This design was run with a modified .lib file in place of the original IHP SG13G2 PDK's. Gate delays, capacitances and power were changed (see the excerpt below), so these are not the results of the original IHP SG13G2. The PDK's .lef, .gds and wire RC files are unchanged.

[config.mk]
export PLATFORM = ihp-sg13g2
export DESIGN_NAME = pipe_fwd_scoreboard_flat
export DESIGN_NICKNAME = d
export VERILOG_FILES = /design/src/rtl/pipe_fwd_scoreboard_pkg.sv /design/src/rtl/pipe_fwd_scoreboard_if.sv /design/src/rtl/pipe_fwd_scoreboard_fwd_select.sv /design/src/rtl/pipe_fwd_scoreboard.sv /design/src/flat_wrapper.sv
export SDC_FILE = /design/constraint.sdc
export NUM_CORES = 1
export LEC_CHECK = 0
export ABC_AREA = 1
export BUFFER_PORTS_ARGS = -buffer_cell sg13g2_buf_2
export CORE_ASPECT_RATIO = 1.4
export CORE_MARGIN = 30
export CORE_UTILIZATION = 41
export DETAILED_ROUTE_END_ITERATION = 12
export HOLD_SLACK_MARGIN = 0.03
export LIB_FILES = /design/modified/sg13g2_stdcell_typ_1p20V_25C.lib
export MAX_ROUTING_LAYER = Metal4
export PLACE_DENSITY = 0.86
export SLEW_MARGIN = 20
export SYNTH_ARGS = -nofsm -noshare
export SYNTH_HDL_FRONTEND = slang
export SYNTH_SLANG_ARGS = --single-unit
[constraint.sdc]
create_clock -name clock -period 1 [get_ports clock]
set_input_delay 0.05 -clock clock [delete_from_list [all_inputs] [get_ports clock]]
set_output_delay 0.05 -clock clock [all_outputs]
set_load 0.01 [all_outputs]
[src/rtl/pipe_fwd_scoreboard_pkg.sv]
// Shared types and constants for the forwarding scoreboard.
//   slot_t      : one in-flight destination tag {valid, rd, is_load}
//   FWD_SEL_RF  : select code meaning "use the register-file value"
//   REG_ZERO    : the hard-wired zero register address
// Register addresses are carried at REG_AW_MAX bits internally so the
// slot type can live in a package; narrower REG_AW values are zero-extended.
package pipe_fwd_scoreboard_pkg;

  localparam int unsigned REG_AW_MAX = 8;

  localparam logic [2:0]            FWD_SEL_RF = 3'd0;
  localparam logic [REG_AW_MAX-1:0] REG_ZERO   = '0;

  typedef struct packed {
    logic                  valid;
    logic [REG_AW_MAX-1:0] rd;
    logic                  is_load;
  } slot_t;

endpackage

[src/rtl/pipe_fwd_scoreboard_if.sv]
// Bundle of execute/decode-side signals for pipe_fwd_scoreboard.
//   master : pipeline side, drives control/operand inputs, reads results
//   slave  : scoreboard side
// Optional counters stat_fwd_cnt / stat_stall_cnt exist only when the
// FWD_STATS_EN macro is defined.
interface pipe_fwd_scoreboard_if #(
  parameter int unsigned DATA_W     = 32,
  parameter int unsigned REG_AW     = 5,
  parameter int unsigned FWD_STAGES = 2
);
  logic                         advance;
  logic                         flush;
  logic                         ex_wen;
  logic [REG_AW-1:0]            ex_rd;
  logic                         ex_is_load;
  logic [REG_AW-1:0]            ex_rs_a;
  logic [REG_AW-1:0]            ex_rs_b;
  logic [DATA_W-1:0]            ex_a_rf;
  logic [DATA_W-1:0]            ex_b_rf;
  logic [FWD_STAGES*DATA_W-1:0] slot_data;
  logic [REG_AW-1:0]            dec_rs_a;
  logic [REG_AW-1:0]            dec_rs_b;
  logic [DATA_W-1:0]            op_a;
  logic [DATA_W-1:0]            op_b;
  logic [2:0]                   fwd_sel_a;
  logic [2:0]                   fwd_sel_b;
  logic                         load_use_stall;
`ifdef FWD_STATS_EN
  logic [31:0]                  stat_fwd_cnt;
  logic [31:0]                  stat_stall_cnt;
`endif

  modport master (
    output advance, flush, ex_wen, ex_rd, ex_is_load, ex_rs_a, ex_rs_b,
           ex_a_rf, ex_b_rf, slot_data, dec_rs_a, dec_rs_b,
    input  op_a, op_b, fwd_sel_a, fwd_sel_b, load_use_stall
`ifdef FWD_STATS_EN
    , input stat_fwd_cnt, stat_stall_cnt
`endif
  );

  modport slave (
    input  advance, flush, ex_wen, ex_rd, ex_is_load, ex_rs_a, ex_rs_b,
           ex_a_rf, ex_b_rf, slot_data, dec_rs_a, dec_rs_b,
    output op_a, op_b, fwd_sel_a, fwd_sel_b, load_use_stall
`ifdef FWD_STATS_EN
    , output stat_fwd_cnt, stat_stall_cnt
`endif
  );

endinterface

[src/rtl/pipe_fwd_scoreboard_fwd_select.sv]
// Combinational priority match of one source register against the slot chain.
//   i_src       : source register (zero-extended)
//   i_rf        : register-file value used when nothing matches
//   i_chain     : slot tags, index k-1 holds slot k
//   i_slot_data : result data, slot k at [k*DATA_W-1 -: DATA_W]
//   o_sel       : 0 = regfile, k = slot k
//   o_data      : selected operand
module fwd_select
  import pipe_fwd_scoreboard_pkg::*;
#(
  parameter int unsigned DATA_W     = 32,
  parameter int unsigned FWD_STAGES = 2,
  parameter int unsigned LOAD_SLOT  = 2
) (
  input  logic [REG_AW_MAX-1:0]        i_src,
  input  logic [DATA_W-1:0]            i_rf,
  input  slot_t [FWD_STAGES-1:0]       i_chain,
  input  logic [FWD_STAGES*DATA_W-1:0] i_slot_data,
  output logic [2:0]                   o_sel,
  output logic [DATA_W-1:0]            o_data
);

  // Walk oldest to youngest so the youngest match is the last assignment.
  always_comb begin
    o_sel  = FWD_SEL_RF;
    o_data = i_rf;
    for (int unsigned k = FWD_STAGES; k >= 1; k--) begin
      if (i_chain[k-1].valid && (i_chain[k-1].rd == i_src) &&
          (i_src != REG_ZERO) &&
          (!i_chain[k-1].is_load || (k >= LOAD_SLOT))) begin
        o_sel  = 3'(k);
        o_data = i_slot_data[(k-1)*DATA_W +: DATA_W];
      end
    end
  end

endmodule

[src/rtl/pipe_fwd_scoreboard.sv]
// Parametrised bypass / load-use hazard unit. Keeps a shadow chain of
// in-flight destination tags (one slot per post-execute stage), selects
// forwarded execute operands and raises load_use_stall for decode.
//   clock : rising-edge clock
//   reset : synchronous, active-low
//   bus   : pipe_fwd_scoreboard_if.slave (execute/decode signals, results)
// Optional feature macro: FWD_STATS_EN adds saturating forward/stall counters.
module pipe_fwd_scoreboard
  import pipe_fwd_scoreboard_pkg::*;
#(
  parameter int unsigned DATA_W     = 32,
  parameter int unsigned REG_AW     = 5,
  parameter int unsigned FWD_STAGES = 2,
  parameter int unsigned LOAD_SLOT  = 2
) (
  input  logic                 clock,
  input  logic                 reset,
  pipe_fwd_scoreboard_if.slave bus
);

  slot_t [FWD_STAGES-1:0] r_chain;

  logic [REG_AW_MAX-1:0] w_ex_rd;
  logic [REG_AW_MAX-1:0] w_ex_rs_a;
  logic [REG_AW_MAX-1:0] w_ex_rs_b;
  logic [REG_AW_MAX-1:0] w_dec_a;
  logic [REG_AW_MAX-1:0] w_dec_b;
  logic                  w_stall;
  logic [2:0]            w_sel_a;
  logic [2:0]            w_sel_b;

  assign w_ex_rd   = REG_AW_MAX'(bus.ex_rd);
  assign w_ex_rs_a = REG_AW_MAX'(bus.ex_rs_a);
  assign w_ex_rs_b = REG_AW_MAX'(bus.ex_rs_b);
  assign w_dec_a   = REG_AW_MAX'(bus.dec_rs_a);
  assign w_dec_b   = REG_AW_MAX'(bus.dec_rs_b);

  // A load is hazardous until it reaches LOAD_SLOT; the stall looks one
  // stage ahead because the dependent will be in execute next cycle.
  always_comb begin
    w_stall = 1'b0;
    if ((LOAD_SLOT > 1) && bus.ex_wen && bus.ex_is_load && !bus.flush &&
        (w_ex_rd != REG_ZERO) && ((w_ex_rd == w_dec_a) || (w_ex_rd == w_dec_b)))
      w_stall = 1'b1;
    for (int unsigned k = 1; k <= FWD_STAGES; k++) begin
      if ((k + 1 < LOAD_SLOT) && r_chain[k-1].valid && r_chain[k-1].is_load &&
          (r_chain[k-1].rd != REG_ZERO) &&
          ((r_chain[k-1].rd == w_dec_a) || (r_chain[k-1].rd == w_dec_b)))
        w_stall = 1'b1;
    end
  end

  assign bus.load_use_stall = w_stall;

  always_ff @(posedge clock) begin
    if (!reset) begin
      r_chain <= '0;
    end else if (bus.advance) begin
      r_chain[0].valid   <= bus.ex_wen && !bus.flush && !w_stall && (w_ex_rd != REG_ZERO);
      r_chain[0].rd      <= w_ex_rd;
      r_chain[0].is_load <= bus.ex_is_load;
      for (int unsigned k = 1; k < FWD_STAGES; k++)
        r_chain[k] <= r_chain[k-1];
    end
  end

  fwd_select #(.DATA_W(DATA_W), .FWD_STAGES(FWD_STAGES), .LOAD_SLOT(LOAD_SLOT)) u_sel_a (
    .i_src       (w_ex_rs_a),
    .i_rf        (bus.ex_a_rf),
    .i_chain     (r_chain),
    .i_slot_data (bus.slot_data),
    .o_sel       (w_sel_a),
    .o_data      (bus.op_a)
  );

  fwd_select #(.DATA_W(DATA_W), .FWD_STAGES(FWD_STAGES), .LOAD_SLOT(LOAD_SLOT)) u_sel_b (
    .i_src       (w_ex_rs_b),
    .i_rf        (bus.ex_b_rf),
    .i_chain     (r_chain),
    .i_slot_data (bus.slot_data),
    .o_sel       (w_sel_b),
    .o_data      (bus.op_b)
  );

  assign bus.fwd_sel_a = w_sel_a;
  assign bus.fwd_sel_b = w_sel_b;

`ifdef FWD_STATS_EN
  logic [31:0] r_fwd_cnt;
  logic [31:0] r_stall_cnt;

  always_ff @(posedge clock) begin
    if (!reset) begin
      r_fwd_cnt   <= '0;
      r_stall_cnt <= '0;
    end else begin
      if (bus.advance && ((w_sel_a != FWD_SEL_RF) || (w_sel_b != FWD_SEL_RF)) &&
          (r_fwd_cnt != '1))
        r_fwd_cnt <= r_fwd_cnt + 32'd1;
      if (w_stall && (r_stall_cnt != '1))
        r_stall_cnt <= r_stall_cnt + 32'd1;
    end
  end

  assign bus.stat_fwd_cnt   = r_fwd_cnt;
  assign bus.stat_stall_cnt = r_stall_cnt;
`endif

endmodule
[src/flat_wrapper.sv]
// flat-port wrapper written by rule: the top's interface ports become plain ports
module pipe_fwd_scoreboard_flat import pipe_fwd_scoreboard_pkg::*;
#(
  parameter int unsigned DATA_W     = 32,
  parameter int unsigned REG_AW     = 5,
  parameter int unsigned FWD_STAGES = 2,
  parameter int unsigned LOAD_SLOT  = 2
)
  (clock, reset, bus_advance, bus_flush, bus_ex_wen, bus_ex_rd, bus_ex_is_load, bus_ex_rs_a, bus_ex_rs_b, bus_ex_a_rf, bus_ex_b_rf, bus_slot_data, bus_dec_rs_a, bus_dec_rs_b, bus_op_a, bus_op_b, bus_fwd_sel_a, bus_fwd_sel_b, bus_load_use_stall);
  pipe_fwd_scoreboard_if #(.DATA_W(DATA_W), .REG_AW(REG_AW), .FWD_STAGES(FWD_STAGES)) bus_i ();
  input  logic clock;
  input  logic reset;
  input wire logic [$bits(bus_i.advance)-1:0] bus_advance;
  input wire logic [$bits(bus_i.flush)-1:0] bus_flush;
  input wire logic [$bits(bus_i.ex_wen)-1:0] bus_ex_wen;
  input wire logic [$bits(bus_i.ex_rd)-1:0] bus_ex_rd;
  input wire logic [$bits(bus_i.ex_is_load)-1:0] bus_ex_is_load;
  input wire logic [$bits(bus_i.ex_rs_a)-1:0] bus_ex_rs_a;
  input wire logic [$bits(bus_i.ex_rs_b)-1:0] bus_ex_rs_b;
  input wire logic [$bits(bus_i.ex_a_rf)-1:0] bus_ex_a_rf;
  input wire logic [$bits(bus_i.ex_b_rf)-1:0] bus_ex_b_rf;
  input wire logic [$bits(bus_i.slot_data)-1:0] bus_slot_data;
  input wire logic [$bits(bus_i.dec_rs_a)-1:0] bus_dec_rs_a;
  input wire logic [$bits(bus_i.dec_rs_b)-1:0] bus_dec_rs_b;
  output wire logic [$bits(bus_i.op_a)-1:0] bus_op_a;
  output wire logic [$bits(bus_i.op_b)-1:0] bus_op_b;
  output wire logic [$bits(bus_i.fwd_sel_a)-1:0] bus_fwd_sel_a;
  output wire logic [$bits(bus_i.fwd_sel_b)-1:0] bus_fwd_sel_b;
  output wire logic [$bits(bus_i.load_use_stall)-1:0] bus_load_use_stall;
  assign bus_i.advance = bus_advance;
  assign bus_i.flush = bus_flush;
  assign bus_i.ex_wen = bus_ex_wen;
  assign bus_i.ex_rd = bus_ex_rd;
  assign bus_i.ex_is_load = bus_ex_is_load;
  assign bus_i.ex_rs_a = bus_ex_rs_a;
  assign bus_i.ex_rs_b = bus_ex_rs_b;
  assign bus_i.ex_a_rf = bus_ex_a_rf;
  assign bus_i.ex_b_rf = bus_ex_b_rf;
  assign bus_i.slot_data = bus_slot_data;
  assign bus_i.dec_rs_a = bus_dec_rs_a;
  assign bus_i.dec_rs_b = bus_dec_rs_b;
  assign bus_op_a = bus_i.op_a;
  assign bus_op_b = bus_i.op_b;
  assign bus_fwd_sel_a = bus_i.fwd_sel_a;
  assign bus_fwd_sel_b = bus_i.fwd_sel_b;
  assign bus_load_use_stall = bus_i.load_use_stall;
  pipe_fwd_scoreboard #(.DATA_W(DATA_W), .REG_AW(REG_AW), .FWD_STAGES(FWD_STAGES), .LOAD_SLOT(LOAD_SLOT)) u_core (.clock(clock), .reset(reset), .bus(bus_i));
endmodule
[ihp-sg13g2_excerpts/config.mk]
# Excerpt of ihp-sg13g2/config.mk
# A value set with ?= is a default, which the design's own settings replace.
export DONT_USE_CELLS += \
sg13g2_lgcp_1 \
sg13g2_sighold \
sg13g2_slgcp_1 \
sg13g2_dfrbp_2
export IO_PLACER_V ?= Metal2
export IO_PLACER_H ?= Metal3
export CORE_MARGIN ?= 17.5
export PLACE_DENSITY ?= 0.65
export MIN_ROUTING_LAYER    ?= Metal2
export MAX_ROUTING_LAYER    ?= Metal5
[ihp-sg13g2_excerpts/tech.lef]
# Excerpt of ihp-sg13g2/lef/sg13g2_tech.lef
LAYER Metal1
  TYPE ROUTING ;
  DIRECTION HORIZONTAL ;
  PITCH 0.42 ;
  WIDTH 0.16 ;
END Metal1
LAYER Metal2
  TYPE ROUTING ;
  DIRECTION VERTICAL ;
  PITCH 0.48 ;
  WIDTH 0.20 ;
END Metal2
LAYER Metal3
  TYPE ROUTING ;
  DIRECTION HORIZONTAL ;
  PITCH 0.42 ;
  WIDTH 0.20 ;
END Metal3
LAYER Metal4
  TYPE ROUTING ;
  DIRECTION VERTICAL ;
  PITCH 0.48 ;
  WIDTH 0.20 ;
END Metal4
LAYER Metal5
  TYPE ROUTING ;
  DIRECTION HORIZONTAL ;
  PITCH 0.42 ;
  WIDTH 0.20 ;
END Metal5
# Excerpt of ihp-sg13g2/lef/sg13g2_stdcell.lef
SITE CoreSite
  CLASS CORE ;
  SIZE 0.48 BY 3.78 ;
END CoreSite
[ihp-sg13g2_excerpts/setRC.tcl]
# Excerpt of ihp-sg13g2/setRC.tcl
# Resistance in kohm and capacitance in pF, per um of wire. Final timing uses extracted values instead.
set_layer_rc -layer Metal2 -resistance 2.53519E-03 -capacitance 1.69121E-04
set_layer_rc -layer Metal3 -resistance 1.54329E-03 -capacitance 1.82832E-04
set_layer_rc -layer Metal4 -resistance 6.31424E-04 -capacitance 1.66454E-04
set_layer_rc -layer Metal5 -resistance 6.84051E-04 -capacitance 8.57431E-05
set_wire_rc -signal -resistance 2.07259E-03 -capacitance 1.73072E-04
set_wire_rc -clock -resistance 2.48603E-03 -capacitance 1.44812E-04
[ihp-sg13g2_excerpts/modified/cells.lib]
/* Modified .lib (not the original IHP SG13G2 values) */
/* Excerpt of the modified library that the flow read. It holds, for a selection of cell families,
   the type with the most instances after synthesis of run 1. Some cells of the worst setup path
   after layout of run 1 are included. Some of that path's arcs have their delay table, with only
   the index points near the path's slews and loads. Further tables are examples, with their first
   few index points only. Other cells, attributes and tables are omitted. */
/* /design/modified/sg13g2_stdcell_typ_1p20V_25C.lib (modified) */
library (sg13g2_stdcell_typ_1p20V_25C) {
  delay_model : table_lookup;
  capacitive_load_unit (1,pf);
  leakage_power_unit : "1pW";
  time_unit : "1ns";
  voltage_unit : "1V";
  input_threshold_pct_fall : 50;
  input_threshold_pct_rise : 50;
  nom_voltage : 1.2;
  output_threshold_pct_fall : 50;
  output_threshold_pct_rise : 50;
  slew_lower_threshold_pct_fall : 20;
  slew_lower_threshold_pct_rise : 20;
  slew_upper_threshold_pct_fall : 80;
  slew_upper_threshold_pct_rise : 80;
  power_lut_template (POWER_7x7ds1) {
    variable_1 : input_transition_time;
    variable_2 : total_output_net_capacitance;
  }
  lu_table_template (TIMING_DELAY_7x7ds1) {
    variable_1 : input_net_transition;
    variable_2 : total_output_net_capacitance;
  }
  power_lut_template (passive_POWER_7x1ds1) {
    variable_1 : input_transition_time;
  }
  cell (sg13g2_a21oi_1) {
    area : 9.072;
    cell_leakage_power : 132.793;
    pin (Y) {
      direction : "output";
      function : "!((A1*A2)+B1)";
      timing () {
        related_pin : "A1";
        timing_sense : negative_unate;
        timing_type : combinational;
        cell_rise (TIMING_DELAY_7x7ds1) {
          index_1 ("0.0186, 0.0966, 0.174");
          index_2 ("0.001, 0.0234");
          values ( \
            "0.0389355, 0.148323", \
            "0.0602977, 0.175264", \
            "0.0719914, 0.197915" \
          );
        }
      }
      internal_power () {
        related_pin : "B1";
        rise_power (POWER_7x7ds1) {
          index_1 ("0.0186, 0.0966");
          index_2 ("0.001, 0.0234, 0.039");
          values ( \
            "0.00319693, 0.00383479, 0.00377594", \
            "0.00311219, 0.00348001, 0.00354848" \
          );
        }
      }
    }
    pin (A1) {
      direction : "input";
      capacitance : 0.00430991;
      rise_capacitance : 0.00426987;
      fall_capacitance : 0.00434995;
    }
    pin (A2) {
      direction : "input";
      capacitance : 0.00436077;
      rise_capacitance : 0.00442702;
      fall_capacitance : 0.00429452;
    }
    pin (B1) {
      direction : "input";
      capacitance : 0.00411595;
      rise_capacitance : 0.00421678;
      fall_capacitance : 0.00401514;
    }
  }
  cell (sg13g2_and2_1) {
    area : 9.072;
    cell_leakage_power : 206.415;
    pin (X) {
      direction : "output";
      function : "(A*B)";
    }
    pin (A) {
      direction : "input";
      capacitance : 0.00345788;
      rise_capacitance : 0.00346034;
      fall_capacitance : 0.00345541;
    }
    pin (B) {
      direction : "input";
      capacitance : 0.00344912;
      rise_capacitance : 0.00352172;
      fall_capacitance : 0.00337653;
    }
  }
  cell (sg13g2_and2_2) {
    area : 10.8864;
    pin (X) {
      direction : "output";
      function : "(A*B)";
      timing () {
        related_pin : "A";
        timing_sense : positive_unate;
        timing_type : combinational;
        cell_rise (TIMING_DELAY_7x7ds1) {
          index_1 ("0.0186, 0.0966");
          index_2 ("0.001, 0.0468");
          values ( \
            "0.0853639, 0.166303", \
            "0.12318, 0.204994" \
          );
        }
      }
    }
    pin (A) {
      direction : "input";
      capacitance : 0.00345255;
      rise_capacitance : 0.00345799;
      fall_capacitance : 0.0034471;
    }
    pin (B) {
      direction : "input";
      capacitance : 0.00347238;
      rise_capacitance : 0.00355152;
      fall_capacitance : 0.00339324;
    }
  }
  cell (sg13g2_buf_16) {
    area : 45.36;
    pin (X) {
      direction : "output";
      function : "A";
      timing () {
        related_pin : "A";
        timing_sense : positive_unate;
        timing_type : combinational;
        cell_rise (TIMING_DELAY_7x7ds1) {
          index_1 ("0.0186, 0.0966, 0.174");
          index_2 ("0.001, 0.3744, 0.624");
          values ( \
            "0.0509323, 0.118247, 0.158343", \
            "0.0851851, 0.153586, 0.193597", \
            "0.107404, 0.177639, 0.217473" \
          );
        }
      }
    }
    pin (A) {
      direction : "input";
      capacitance : 0.0218239;
      rise_capacitance : 0.0221898;
      fall_capacitance : 0.0214579;
    }
  }
  cell (sg13g2_buf_8) {
    area : 23.5872;
    cell_leakage_power : 962.839;
    pin (X) {
      direction : "output";
      function : "A";
    }
    pin (A) {
      direction : "input";
      capacitance : 0.0109642;
      rise_capacitance : 0.0111473;
      fall_capacitance : 0.0107811;
    }
  }
  cell (sg13g2_dfrbpq_1) {
    area : 48.9888;
    cell_leakage_power : 484.99;
    pin (Q) {
      direction : "output";
      function : "IQ";
    }
    pin (CLK) {
      direction : "input";
      capacitance : 0.00337901;
      rise_capacitance : 0.00362261;
      fall_capacitance : 0.00309481;
      internal_power () {
        rise_power (passive_POWER_7x1ds1) {
          index_1 ("0.0186, 0.0966, 0.174");
          values ( \
            "0.0115991, 0.0111935, 0.0112212" \
          );
        }
      }
    }
    pin (D) {
      direction : "input";
      capacitance : 0.00173194;
      rise_capacitance : 0.00171963;
      fall_capacitance : 0.00174426;
    }
    pin (RESET_B) {
      direction : "input";
      capacitance : 0.00620573;
      rise_capacitance : 0.00621784;
      fall_capacitance : 0.00619562;
    }
    ff (IQ,IQN) {
      clear : "RESET_B'";
      clocked_on : "CLK";
      next_state : "D";
    }
  }
  cell (sg13g2_dfrbpq_2) {
    area : 50.8032;
    pin (Q) {
      direction : "output";
      function : "IQ";
      timing () {
        related_pin : "CLK";
        timing_sense : non_unate;
        timing_type : rising_edge;
        cell_rise (TIMING_DELAY_7x7ds1) {
          index_1 ("0.0186, 0.0966, 0.174");
          index_2 ("0.001, 0.0468, 0.078");
          values ( \
            "0.169154, 0.241637, 0.285632", \
            "0.207078, 0.279553, 0.323514", \
            "0.233022, 0.305481, 0.3494" \
          );
        }
      }
    }
    pin (CLK) {
      direction : "input";
      capacitance : 0.00339045;
      rise_capacitance : 0.00363447;
      fall_capacitance : 0.00310577;
    }
    pin (D) {
      direction : "input";
      capacitance : 0.0017364;
      rise_capacitance : 0.00172426;
      fall_capacitance : 0.00174855;
    }
    pin (RESET_B) {
      direction : "input";
      capacitance : 0.00625948;
      rise_capacitance : 0.00627212;
      fall_capacitance : 0.00624895;
    }
    ff (IQ,IQN) {
      clear : "RESET_B'";
      clocked_on : "CLK";
      next_state : "D";
    }
  }
  cell (sg13g2_inv_1) {
    area : 5.4432;
    cell_leakage_power : 76.2339;
    pin (Y) {
      direction : "output";
      function : "!(A)";
      internal_power () {
        related_pin : "A";
        rise_power (POWER_7x7ds1) {
          index_1 ("0.0186, 0.0966");
          index_2 ("0.001, 0.0234, 0.039");
          values ( \
            "0.00129061, 0.00165965, 0.00165458", \
            "0.00129023, 0.00145422, 0.00151938" \
          );
        }
      }
    }
    pin (A) {
      direction : "input";
      capacitance : 0.00367034;
      rise_capacitance : 0.00373658;
      fall_capacitance : 0.00360411;
    }
  }
  cell (sg13g2_inv_2) {
    area : 7.2576;
    pin (Y) {
      direction : "output";
      function : "!(A)";
      timing () {
        related_pin : "A";
        timing_sense : negative_unate;
        timing_type : combinational;
        cell_fall (TIMING_DELAY_7x7ds1) {
          index_1 ("0.0186, 0.0966, 0.174");
          index_2 ("0.001, 0.0468, 0.078");
          values ( \
            "0.0179949, 0.0745336, 0.110402", \
            "0.0355868, 0.121939, 0.161242", \
            "0.0446807, 0.157238, 0.203436" \
          );
        }
      }
    }
    pin (A) {
      direction : "input";
      capacitance : 0.00726385;
      rise_capacitance : 0.00739379;
      fall_capacitance : 0.00713389;
    }
  }
  cell (sg13g2_nand2_1) {
    area : 7.2576;
    cell_leakage_power : 78.8082;
    pin (Y) {
      direction : "output";
      function : "!(A*B)";
    }
    pin (A) {
      direction : "input";
      capacitance : 0.00438661;
      rise_capacitance : 0.00445001;
      fall_capacitance : 0.00432321;
    }
    pin (B) {
      direction : "input";
      capacitance : 0.00452674;
      rise_capacitance : 0.00470597;
      fall_capacitance : 0.0043475;
    }
  }
  cell (sg13g2_nand3_1) {
    area : 9.072;
    pin (Y) {
      direction : "output";
      function : "!(A*B*C)";
      timing () {
        related_pin : "A";
        timing_sense : negative_unate;
        timing_type : combinational;
        cell_fall (TIMING_DELAY_7x7ds1) {
          index_1 ("0.0186, 0.0966");
          index_2 ("0.001, 0.0234");
          values ( \
            "0.0557906, 0.228909", \
            "0.0881642, 0.275693" \
          );
        }
      }
    }
    pin (A) {
      direction : "input";
      capacitance : 0.00437725;
      rise_capacitance : 0.00443192;
      fall_capacitance : 0.00432258;
    }
    pin (B) {
      direction : "input";
      capacitance : 0.00457442;
      rise_capacitance : 0.00473466;
      fall_capacitance : 0.00441419;
    }
    pin (C) {
      direction : "input";
      capacitance : 0.00452834;
      rise_capacitance : 0.00471238;
      fall_capacitance : 0.0043443;
    }
  }
  cell (sg13g2_nor2_1) {
    area : 7.2576;
    cell_leakage_power : 143.458;
    pin (Y) {
      direction : "output";
      function : "!(A+B)";
      timing () {
        related_pin : "A";
        timing_sense : negative_unate;
        timing_type : combinational;
        cell_rise (TIMING_DELAY_7x7ds1) {
          index_1 ("0.0966, 0.174");
          index_2 ("0.001, 0.0234");
          values ( \
            "0.0826694, 0.25709", \
            "0.0988697, 0.291307" \
          );
        }
      }
    }
    pin (A) {
      direction : "input";
      capacitance : 0.00325353;
      rise_capacitance : 0.00322303;
      fall_capacitance : 0.00328402;
    }
    pin (B) {
      direction : "input";
      capacitance : 0.00312339;
      rise_capacitance : 0.00320226;
      fall_capacitance : 0.00304451;
    }
  }
  cell (sg13g2_o21ai_1) {
    area : 9.072;
    cell_leakage_power : 215.288;
    pin (Y) {
      direction : "output";
      function : "!((A1+A2)*B1)";
      timing () {
        related_pin : "A1";
        timing_sense : negative_unate;
        timing_type : combinational;
        cell_rise (TIMING_DELAY_7x7ds1) {
          index_1 ("0.0186, 0.0966, 0.174");
          index_2 ("0.001, 0.0234");
          values ( \
            "0.0648363, 0.216918", \
            "0.0924879, 0.248351", \
            "0.110467, 0.275252" \
          );
        }
      }
    }
    pin (A1) {
      direction : "input";
      capacitance : 0.00482132;
      rise_capacitance : 0.00495378;
      fall_capacitance : 0.00468886;
    }
    pin (A2) {
      direction : "input";
      capacitance : 0.00477706;
      rise_capacitance : 0.00504438;
      fall_capacitance : 0.00450973;
    }
    pin (B1) {
      direction : "input";
      capacitance : 0.00458977;
      rise_capacitance : 0.00471846;
      fall_capacitance : 0.00446109;
    }
  }
  cell (sg13g2_or2_1) {
    area : 9.072;
    cell_leakage_power : 201.066;
    pin (X) {
      direction : "output";
      function : "(A+B)";
      timing () {
        related_pin : "A";
        timing_sense : positive_unate;
        timing_type : combinational;
        cell_rise (TIMING_DELAY_7x7ds1) {
          index_1 ("0.0186, 0.0966, 0.174");
          index_2 ("0.001, 0.0234, 0.039");
          values ( \
            "0.045657, 0.0990962, 0.134277", \
            "0.0757596, 0.129623, 0.164846", \
            "0.0951726, 0.14974, 0.18493" \
          );
        }
      }
    }
    pin (A) {
      direction : "input";
      capacitance : 0.00325875;
      rise_capacitance : 0.00324628;
      fall_capacitance : 0.00327121;
    }
    pin (B) {
      direction : "input";
      capacitance : 0.0030322;
      rise_capacitance : 0.00310063;
      fall_capacitance : 0.00296376;
    }
  }
  cell (sg13g2_tiehi) {
    area : 7.2576;
    cell_leakage_power : 71.4213;
    pin (L_HI) {
      direction : "output";
      function : "1";
    }
  }
  cell (sg13g2_xor2_1) {
    area : 14.5152;
    cell_leakage_power : 238.414;
    pin (X) {
      direction : "output";
      function : "(A^B)";
      timing () {
        related_pin : "A";
        timing_sense : non_unate;
        timing_type : combinational;
        cell_rise (TIMING_DELAY_7x7ds1) {
          index_1 ("0.0186, 0.0966");
          index_2 ("0.001, 0.0234");
          values ( \
            "0.0499173, 0.162067", \
            "0.0742387, 0.190202" \
          );
        }
      }
    }
    pin (A) {
      direction : "input";
      capacitance : 0.00781357;
      rise_capacitance : 0.00790656;
      fall_capacitance : 0.00772056;
    }
    pin (B) {
      direction : "input";
      capacitance : 0.00698443;
      rise_capacitance : 0.00709481;
      fall_capacitance : 0.00687405;
    }
  }
}
The following results are with the modified .lib, not the original.
# The excerpt's cells in the synthesized netlist of run 1
# lib_cell n area_um2
set synth_cells_by_type {}
lappend synth_cells_by_type {a21oi_1 147 1333.6}
lappend synth_cells_by_type {inv_1 83 451.8}
lappend synth_cells_by_type {nor2_1 51 370.1}
lappend synth_cells_by_type {o21ai_1 15 136.1}
lappend synth_cells_by_type {dfrbpq_1 13 636.9}
lappend synth_cells_by_type {buf_8 11 259.5}
lappend synth_cells_by_type {xor2_1 9 130.6}
lappend synth_cells_by_type {nand2_1 9 65.3}
lappend synth_cells_by_type {inv_2 7 50.8}
lappend synth_cells_by_type {and2_1 6 54.4}
lappend synth_cells_by_type {nand3_1 5 45.4}
lappend synth_cells_by_type {or2_1 3 27.2}
lappend synth_cells_by_type {buf_16 2 90.7}
lappend synth_cells_by_type {tiehi 1 7.3}
lappend synth_cells_by_type {{other types (18)} 141 1556.5}
lappend synth_cells_by_type {total 503 5216.2}

# Worst setup path after layout of run 1, arc by arc
# Loads are pin plus wire capacitance. Wire resistance can move a delay away from a plain table lookup.
dict set report layout_launch {
  path_type {register to output}
  launch_clock_arrival_ns 0.1666
}
# lib_cell pins edges input_wire_delay_ns input_slew_ns fanout output_load_pF arc_delay_ns
set layout_path_arcs {}
lappend layout_path_arcs {dfrbpq_2 CLK->Q rise->rise 0.0000 0.0486 3 0.0164 0.2081}
lappend layout_path_arcs {inv_2 A->Y rise->fall 0.0001 0.0467 2 0.0091 0.0361}
lappend layout_path_arcs {buf_2 A->X fall->fall 0.0001 0.0249 1 0.0102 0.0695}
lappend layout_path_arcs {nand2_2 A->Y fall->rise 0.0001 0.0258 1 0.0058 0.0373}
lappend layout_path_arcs {nand3_1 A->Y rise->fall 0.0000 0.0376 1 0.0082 0.1204}
lappend layout_path_arcs {nor2_1 A->Y fall->rise 0.0001 0.1146 1 0.0047 0.1158}
lappend layout_path_arcs {and2_2 A->X rise->rise 0.0000 0.0816 2 0.0374 0.1804}
lappend layout_path_arcs {buf_8 A->X rise->rise 0.0005 0.0954 7 0.1050 0.1218}
lappend layout_path_arcs {buf_16 A->X rise->rise 0.0012 0.0594 7 0.0728 0.0814}
lappend layout_path_arcs {a21oi_1 A1->Y rise->fall 0.0020 0.0297 1 0.0142 0.0834}
lappend layout_path_arcs {a21oi_1 A1->Y fall->rise 0.0002 0.0816 1 0.0134 0.1189}
lappend layout_path_arcs {buf_2 A->X rise->rise 0.0003 0.1112 1 0.0200 0.1160}
dict set report layout_path_end {
  arrival_ns 1.4609
  required_ns 0.9500
  setup_slack_ns -0.5109
}

The following results are with the modified .lib, not the original.
==> flow_metrics.tcl, run 1 <==
set metrics [dict create \
    status "finished with violations" \
    violations "setup timing" \
    most-common-layout-cells "buf_2, a21oi_1, inv_1" \
    slew_viol_final 0 \
    synth-compound-area-share 0.2970 \
    clockBufferDepth 2 \
    route.metal3.wl_mm 12.11 \
    ant_nets 0 \
    grt_pass1_wl_mm 34.26 \
    die-area_sq_um 30050 \
    drive_gt1_frac 0.6022 \
    report.power.total_uw 2293 \
    grt_max_degree 9 \
    syn_area_sq_um 5216 \
    firstDrtPassIters 4 \
    worstPathRequired_ns 0.95 \
    drv_fanout 0 \
    tritoncts "built" \
    critPathLaunchType "flip-flop" \
    fp.dieH_um 193.5 \
    wl_mm 28.03 \
    area_growth_pct 81.67 \
    worst-setup-path-type "flip-flop to output pin" \
    irDropWorstVdd_uv 14880 \
    timing.hold.ws_ns 0.05995 \
    layout.nets 997 \
    hold_class "primary input to flip-flop" \
    synth_seq_cells 13 \
    grt_remaining_overflow 0 \
    regMostFlops "u_core.r_chain" \
    synthXorXnorAreaFrac 0.03896 \
    core_area_sq_um 12570 \
    path_clk_slew_ns 0.05 \
    timing.final.ws_setup_ns -0.5109 \
    initial_core_util 0.4149 \
    final_core_util 0.7537 \
    ios 230 \
    fp.dieW_um 155.3 \
    setup_viol 69 \
    path_max_fanout 7 \
    cts-buffers-inserted 3 \
    synth.avg_cell_area_sq_um 10.37 \
    drtIter0Drc 474 \
    taps 0 \
    worst_ep_arrival_time_ns 1.46 \
    period_needed_ns 1.511 \
    largest_register_ffs 13 \
    dr_wl_metal4_mm 3.081 \
    leakage_uw 0.4141 \
    portBuffers 227 \
    fmax_mhz 661.8 \
    hold_viol 0 \
    end_kind "output pin" \
    htreeDepth 1 \
    tns_ns -29.35 \
    cap_violations 0 \
    dpl.hpwl_mm 20.68 \
    synth_comb_area_leader "simple AND/OR/NAND/NOR gates" \
    cts_sinks 13 \
    routedWlPerCell_um 33.49 \
    rows 35 \
    viasPerCell 6.023 \
    antenna_found_initial 0 \
    seq_area_sq_um 656.8 \
    via_count 5041 \
    fill_cells 516 \
    synth_top_cell_area_share 0.2557 \
    antennaDiodeCount 0 \
    grt_pass1_vias 4507 \
    highest_layer "Metal4" \
    tightest_slew_ns 0.2523 \
    synthMuxAreaShare 0 \
    finClkSkew_ns 0.002327 \
    final_common_cell "buf_2" \
    rsz0062_at_grt "true" \
    top_regs "u_core.r_chain x13" \
    slew_headroom 0.8994 \
    synth_warnings 1 \
    p_per_area_nw_per_um2 242.0 \
    synth_area_leader_cell "a21oi_1" \
    yosys.area_share.simple 0.3221 \
    postLayoutCellArea_sq_um 9477 \
    root_buffer "buf_4" \
    grt.total_usage 0.1438 \
    postSynthCellCount 503 \
    gp_congestion 0.8084 \
    multi_input_area_sq_um 3959 \
    finalCritPeriodShare 1.511 \
    insertion_delay_ns 0.17 \
    ys_seq_area_frac 0.1221 \
    synth.top_cells.by_area "a21oi_1, dfrbpq_1, inv_1" \
    placed_area_sq_um 8025 \
    drc_errors 0 \
    route.layer.metal2.wl_mm 12.84 \
    synth_cell_types 32 \
]
kinds of logic after synthesis:
| kind of cell | after synthesis |
|---|---|
| simple gates | 178 |
| compound gates | 169 |
| buf+inv | 127 |
| xor+xnor | 14 |
| flops | 13 |
| other cells | 2 |
final cells by class:
| class | count | share of cell area |
|---|---|---|
| clock buffers | 3 | 0.004595 |
| clock inverters | 1 | 0.0005744 |
| inverters | 93 | 0.06127 |
| multi-input cells | 361 | 0.4178 |
| flip-flops and latches | 13 | 0.06931 |
| tie cells | 15 | 0.01149 |
| repair buffers | 351 | 0.4350 |
worst max-delay path: stages (launching register included):
cell and delay [ns]:
dfrbpq_2 0.21, inv_2 0.04, buf_2 0.07, nand2_2 0.04, nand3_1 0.12, nor2_1 0.12
and2_2 0.18, buf_8 0.12, buf_16 0.08, a21oi_1 0.08, a21oi_1 0.12, buf_2 0.12
cell usage after synthesis:
| cell | count |
|---|---|
| xnor2_1 | 5 |
| buf_2 | 4 |
| tiehi | 1 |
| a21oi_1 | 147 |
| nor3_1 | 2 |
| buf_16 | 2 |
| nand4_1 | 1 |
| or3_1 | 2 |
| buf_1 | 6 |
| nor2b_1 | 37 |
| and2_1 | 6 |
| tielo | 1 |
| a221oi_1 | 1 |
| inv_1 | 83 |
| or2_1 | 3 |
| buf_8 | 11 |
| inv_8 | 1 |
| inv_4 | 2 |
| nor4_1 | 1 |
| a22oi_1 | 6 |
| nand2_1 | 9 |
| nor3_2 | 1 |
| inv_2 | 7 |
| dfrbpq_1 | 13 |
| xor2_1 | 9 |
| nor2b_2 | 30 |
| nor2_1 | 51 |
| nand3_1 | 5 |
| nor2_2 | 26 |
| buf_4 | 11 |
| o21ai_1 | 15 |
| nand2b_1 | 4 |
per-stage QoR:
stage,worst slack [ns],cells
2_1_floorplan,-0.01392,516
3_3_place_gp,-0.2179,807
3_5_place_dp,-0.2618,807
4_1_cts,-0.4108,836
5_1_grt,-0.5795,837
6_report,-0.5109,837
final timing paths:
| path | to | startpoint | cells past startpoint | slack, ns |
|---|---|---|---|---|
| worst min register to register | u_core.r_chain[12] | u_core.r_chain[2] | 3 | 0.40 |
| worst max-delay path | bus_op_a[17] | u_core.r_chain[14] | 11 | -0.51 |
| worst min-delay path | u_core.r_chain[1] | bus_advance | 2 | 0.06 |
| worst max register to register | u_core.r_chain[19] | u_core.r_chain[9] | 18 | -0.36 |
power by group:
group          internal, uW  total, uW  switching (uW)
sequential              784        807            22.4
combinational           649       1210             565
clock                   139        272             132
layer usage:
| layer | vias to the layer above | track usage |
|---|---|---|
| Metal1 | 2245 | - |
| Metal2 | 2345 | 0.2531 |
| Metal3 | 451 | 0.1658 |
| Metal4 | 0 | 0.005815 |
| Metal5 | - | - |
timing repair:
action / 4_1_cts / 5_1_grt
hold buffers: 0 / 0
setup buffers: 26 / 5
pin swaps: 14 / 32
gates resized for setup: 82 / 101
endpoints found under the setup margin: 68 / 70
gates cloned: 0 / 0
endpoints found under the hold margin: 0 / 0
Power figures use the tool's default switching activity.
==> run 2, diff against run 1 <==
Settings changed: CORE_ASPECT_RATIO 1.4 to 0.6.
The following results are with the modified .lib, not the original.
==> run 2 against run 1 <==
- the run still ends with setup timing unresolved
- combinational power hardly changed
- clock-buffer cell count is the same
- non-clock buffer count shrank 22
- total power rose by 5.9%
- critical path depth up 1
- sequential power up 1%
- clock power up 57%
- wire length decreased by 3.2%
- sequential cell count did not move
- sequential share of layout area rose by 0.17 points
- cell area down 2.4%
- via count decreased by 2.0%
==> flow_metrics.tcl, run 2 (synthesis results as in run 1) <==
set metrics [dict create \
    grt_pass1_wl_mm 33.47 \
    slowest_delay_ns 0.19 \
    violations "setup timing" \
    drv_fanout 0 \
    core_area_sq_um 12600 \
    fmax_mhz 672.8 \
    worst_ep_arrival_time_ns 1.44 \
    taps 0 \
    fill_cells 523 \
    critPathBufInv 5 \
    p_per_area_nw_per_um2 262.5 \
    ios 230 \
    slew_headroom 0.8993 \
    clockBufferDepth 2 \
    fp.dieW_um 205.6 \
    crit_family "simple AND/OR/NAND/NOR gates" \
    drtIter0Drc 719 \
    rows 23 \
    portBuffers 227 \
    dpl.hpwl_mm 20.35 \
    end_kind "output pin" \
    hold_class "primary input to flip-flop" \
    grt_pass1_vias 4296 \
    wl_mm 27.14 \
    initial_core_util 0.4139 \
    largest_register_ffs 13 \
    tightest_slew_ns 0.2525 \
    period_needed_ns 1.486 \
    regMostFlops "u_core.r_chain" \
    cp_cell_sequence "inv_2, or2_2, a21oi_2, and2_2, nand2_2, nor2_2, buf_8, inv_16, buf_16, nor2_2, a21oi_2, buf_2" \
    cts-buffers-inserted 3 \
    most-common-layout-cells "buf_2, a21oi_1, inv_1" \
    timing.final.ws_setup_ns -0.4864 \
    worst-setup-path-type "flip-flop to output pin" \
    status "finished with violations" \
    rsz0062_at_grt "true" \
    final_common_cell "buf_2" \
    cts_sinks 13 \
    crit_slowest_cell "dfrbpq_2" \
    slew_viol_final 0 \
    grt_remaining_overflow 0 \
    root_buffer "buf_8" \
    final_core_util 0.7342 \
    worstPathRequired_ns 0.95 \
    antennaDiodeCount 0 \
    path_max_fanout 8 \
    firstDrtPassIters 5 \
    grt_max_degree 9 \
    critPathLaunchType "flip-flop" \
    insertion_delay_ns 0.12 \
    viasPerCell 6.060 \
    via_count 4939 \
    irDropWorstVdd_uv 4758 \
    finalCritPeriodShare 1.486 \
    tritoncts "built" \
    hold_viol 0 \
    report.power.total_uw 2429 \
    setup_viol 68 \
    drive_gt1_frac 0.5975 \
    die-area_sq_um 30300 \
    antenna_found_initial 0 \
    fp.dieH_um 147.4 \
    area_growth_pct 77.39 \
    gp_congestion 0.8181 \
    finClkSkew_ns 0.001418 \
    layout.nets 975 \
    ant_nets 0 \
    drc_errors 0 \
    cap_violations 0 \
    leakage_uw 0.4251 \
    routedWlPerCell_um 33.30 \
    htreeDepth 1 \
    top_regs "u_core.r_chain x13" \
    grt.total_usage 0.1366 \
    path_clk_slew_ns 0.03 \
]
==> run 2: power by group <==
part | internal (uW) | switching, uW
clock | 276 | 151
sequential | 788 | 28.5
combinational | 636 | 549
total | 1700 | 729
==> run 2: tightest hold or removal path, stage by stage <==
cell	delay (ns)
buf_2	0.09
o21ai_1	0.05
a21oi_1	0.03
==> run 2: layer usage <==
layer,global-route usage,routed length (um),up-vias
Metal2,0.2649,14080,2292
Metal4,0.003212,2969,0
Metal1,-,-,2210
Metal5,-,0,-
Metal3,0.1405,10090,437
==> run 2: layout make-up <==
cell class | instances | area (sq um) | share of cell area
clock buffer | 3 | 70.76 | 0.007647
clock inverter | 1 | 5.443 | 0.0005882
inverter | 93 | 606.0 | 0.06549
multi-input combinational | 361 | 3915 | 0.4231
sequential | 13 | 656.8 | 0.07098
tie | 15 | 108.9 | 0.01176
timing repair buffer | 329 | 3890 | 0.4204
==> run 2: repair_timing <==
action | 4_1_cts | 5_1_grt
pin swaps | 15 | 41
hold buffers | 0 | 0
setup buffers | 6 | 5
setup endpoints to repair | 68 | 69
gates resized for setup | 78 | 115
==> run 2: worst paths after layout <==
kind | start | end | slack, ns | cells past startpoint
setup / recovery | u_core.r_chain[9] | bus_op_a[25] | -0.49 | 12
hold reg to reg | u_core.r_chain[0] | u_core.r_chain[0] | 0.41 | 3
setup reg to reg | u_core.r_chain[1] | u_core.r_chain[11] | 0.40 | 4
hold / removal | reset | u_core.r_chain[9] | 0.13 | 3
==> run 2: through the flow <==
stage                     setup TNS (ns)  cell area [sq um]  worst slack, ns  hold slack (ns)  instances
after floorplan                  -0.4263               5414         -0.01392           0.1382        516
after global placement            -14.44               7807          -0.2697           0.2517        801
after detailed placement          -15.93               7807          -0.3303           0.2573        801
after CTS                         -24.20               8455          -0.3870           0.1240        811
after global routing              -33.80               9253          -0.5475           0.1243        815
final                             -29.03               9253          -0.4864           0.1279        815
==> run 3, diff against run 2 <==
Settings changed: ABC_AREA 1 to default, CORE_UTILIZATION 41 to 39.
The following results are with the modified .lib, not the original.
==> run 3 against run 2 <==
- the flow still finishes with violations (setup timing)
- total power fell by 14%
- sequential share of layout area is 1.9 points higher
- die area shrank 5.6%
- sequential cell count did not move
- largest power group unchanged
==> flow_metrics.tcl, run 3 <==
set metrics [dict create \
    rrSetupSlack_ns 0.38 \
    viasPerCell 5.232 \
    largest_register_ffs 13 \
    syn_area_sq_um 4536 \
    slew_viol_final 0 \
    hold_viol 0 \
    finClkSkew_ns 0.001157 \
    top_regs "u_core.r_chain x13" \
    synth_most_common_cell "mux2_1" \
    synth_top_cell_area_share 0.5120 \
    setup_viol 68 \
    status "finished with violations" \
    fill_cells 613 \
    cts_sinks 13 \
    dpl.hpwl_mm 17.08 \
    antenna_found_initial 0 \
    end_kind "output pin" \
    clockBufferDepth 2 \
    r2r-end "u_core.r_chain[2]" \
    grt_max_degree 9 \
    grt.total_usage 0.1145 \
    worst_ep_arrival_time_ns 1.55 \
    final_core_util 0.6321 \
    via_count 2930 \
    rr_startpoint "u_core.r_chain[2]" \
    whs_path_depth 3 \
    wl_mm 18.98 \
    multi_input_area_sq_um 3438 \
    path_clk_slew_ns 0.03 \
    p_per_area_nw_per_um2 285.7 \
    drtIter0Drc 127 \
    rsz0062_at_grt "true" \
    hold_path_startpoint "bus_ex_is_load" \
    synth_warnings 1 \
    irDropWorstVdd_uv 12420 \
    taps 0 \
    cts-buffers-inserted 3 \
    area_growth_pct 60.76 \
    crit_slowest_cell "nand3b_1" \
    critPathLaunchType "flip-flop" \
    timing.hold.ws_ns 0.1337 \
    hold_class "primary input to flip-flop" \
    worst-setup-path-type "flip-flop to output pin" \
    synth.top_cells.by_area "mux2_1, dfrbpq_1, xor2_1" \
    slowest_delay_ns 0.23 \
    fp.dieW_um 199.2 \
    timing.final.ws_setup_ns -0.6036 \
    path_max_fanout 6 \
    grt_pass1_vias 3126 \
    hold_end "u_core.r_chain[0]" \
    drive_gt1_frac 0.5036 \
    r2r_cells 3 \
    violations "setup timing" \
    drv_fanout 0 \
    tritoncts "built" \
    report.power.total_uw 2083 \
    routedWlPerCell_um 33.89 \
    final_common_cell "buf_2" \
    rows 22 \
    portBuffers 227 \
    die-area_sq_um 28600 \
    fp.dieH_um 143.5 \
    regMostFlops "u_core.r_chain" \
    initial_core_util 0.3932 \
    period_needed_ns 1.604 \
    insertion_delay_ns 0.12 \
    most-common-layout-cells "buf_2, mux2_1, buf_1" \
    cpMostUsedCell "mux2_1" \
    firstDrtPassIters 4 \
    layout.nets 720 \
    htreeDepth 1 \
    core_area_sq_um 11540 \
    worstPathRequired_ns 0.95 \
    drc_errors 0 \
    ant_nets 0 \
    yosys-top-cells-count "mux2_1, xor2_1, nand2_1, nand2b_1" \
    cap_violations 0 \
    grt_remaining_overflow 0 \
    synth_cell_types 27 \
    ios 230 \
    synth.avg_cell_area_sq_um 16.99 \
    placed_area_sq_um 6926 \
    grt_pass1_wl_mm 25.63 \
    synth_area_leader_cell "mux2_1" \
    postSynthCellCount 267 \
    tns_ns -37.17 \
    postLayoutCellArea_sq_um 7292 \
    synth_seq_cells 13 \
    cp_cell_sequence "xnor2_1, nand4_1, nand3b_1, buf_4, buf_1, mux2_1, mux2_1, buf_2" \
    tightest_slew_ns 0.2124 \
    gp_congestion 0.7899 \
    leakage_uw 0.4180 \
    root_buffer "buf_8" \
    finalCritPeriodShare 1.604 \
    fmax_mhz 623.6 \
    ys_seq_area_frac 0.1404 \
    synth_ff_type "dfrbpq_1" \
    antennaDiodeCount 0 \
    slew_headroom 0.9153 \
    seq_area_sq_um 655.0 \
]
-- run 3: cell types whose count changed in the layout (fill, tap and decap cells not counted), moves of 15 or more --
| cell | before | now |
|---|---|---|
| inv_1 | 71 | 3 |
| nor2b_1 | 19 | 2 |
| a21oi_1 | 103 | 13 |
| mux2_1 | 0 | 128 |
| nor2_2 | 67 | 2 |
| a21oi_2 | 44 | 0 |
| nor2b_2 | 48 | 0 |
| inv_2 | 20 | 0 |
| o21ai_1 | 15 | 0 |
-- run 3: area by class of cell --
class / count / area share
Clock buffer: 3 / 0.009704
Clock inverter: 1 / 0.0007465
Inverter: 3 / 0.003981
Multi-Input combinational cell: 227 / 0.4715
Sequential cell: 13 / 0.08982
Tie cell: 15 / 0.01493
Timing Repair Buffer: 298 / 0.4093
-- run 3: worst max path at each step --
stage | startpoint | end | slack, ns
after floorplan | u_core.r_chain[15] | bus_op_b[10] | -0.24
after global placement | u_core.r_chain[15] | bus_op_b[6] | -0.45
after detailed placement | bus_ex_rs_b[0] | bus_op_b[28] | -0.48
after CTS | u_core.r_chain[14] | bus_op_b[1] | -0.60
after global routing | u_core.r_chain[14] | bus_op_b[19] | -0.69
final | u_core.r_chain[15] | bus_op_b[1] | -0.60
-- run 3: cell families after synthesis --
group,Yosys count,share of synthesized area
xor+xnor,29,0.09280
flops,13,0.1404
simple gates,55,0.1176
mux,128,0.5120
other cells,2,0.003200
buf+inv,25,0.1024
compound gates,15,0.03159
-- run 3: per-layer routing --
metal	vias to the layer above	routed length, um	share of wire	track usage
Metal1	1538	-	-	-
Metal2	1342	10350	0.55	0.2086
Metal3	50	8292	0.44	0.1283
Metal4	0	341	0.018	0.002074
Metal5	-	0	0	-
-- run 3: critical path: cells and delay by family (launching register included) --
family                    cells  cell delay [ns]
and+or+nand+nor               2             0.41
muxes                         2             0.39
buffers and inverters         3             0.34
DFF                           1             0.20
xor gates and xnor gates      1             0.08
-- run 3: report_power, final --
group | switching, uW | internal (uW)
logic | 349 | 528
registers | 14.0 | 772
clock network | 145 | 276
-- run 3: what timing repair did --
| item | in CTS | in global routing |
|---|---|---|
| pin swaps | 5 | 9 |
| setup endpoints to repair | 68 | 68 |
| hold buffers | 0 | 0 |
| setup buffers | 6 | 5 |
| gates resized for setup | 19 | 6 |
| endpoints found under the hold margin | 0 | 0 |
-- run 3: per-stage QoR --
stage          setup WS, ns  instances
2_1_floorplan       -0.2429        280
3_3_place_gp        -0.4471        545
3_5_place_dp        -0.4848        545
4_1_cts             -0.6009        555
5_1_grt             -0.6920        560
6_report            -0.6036        560
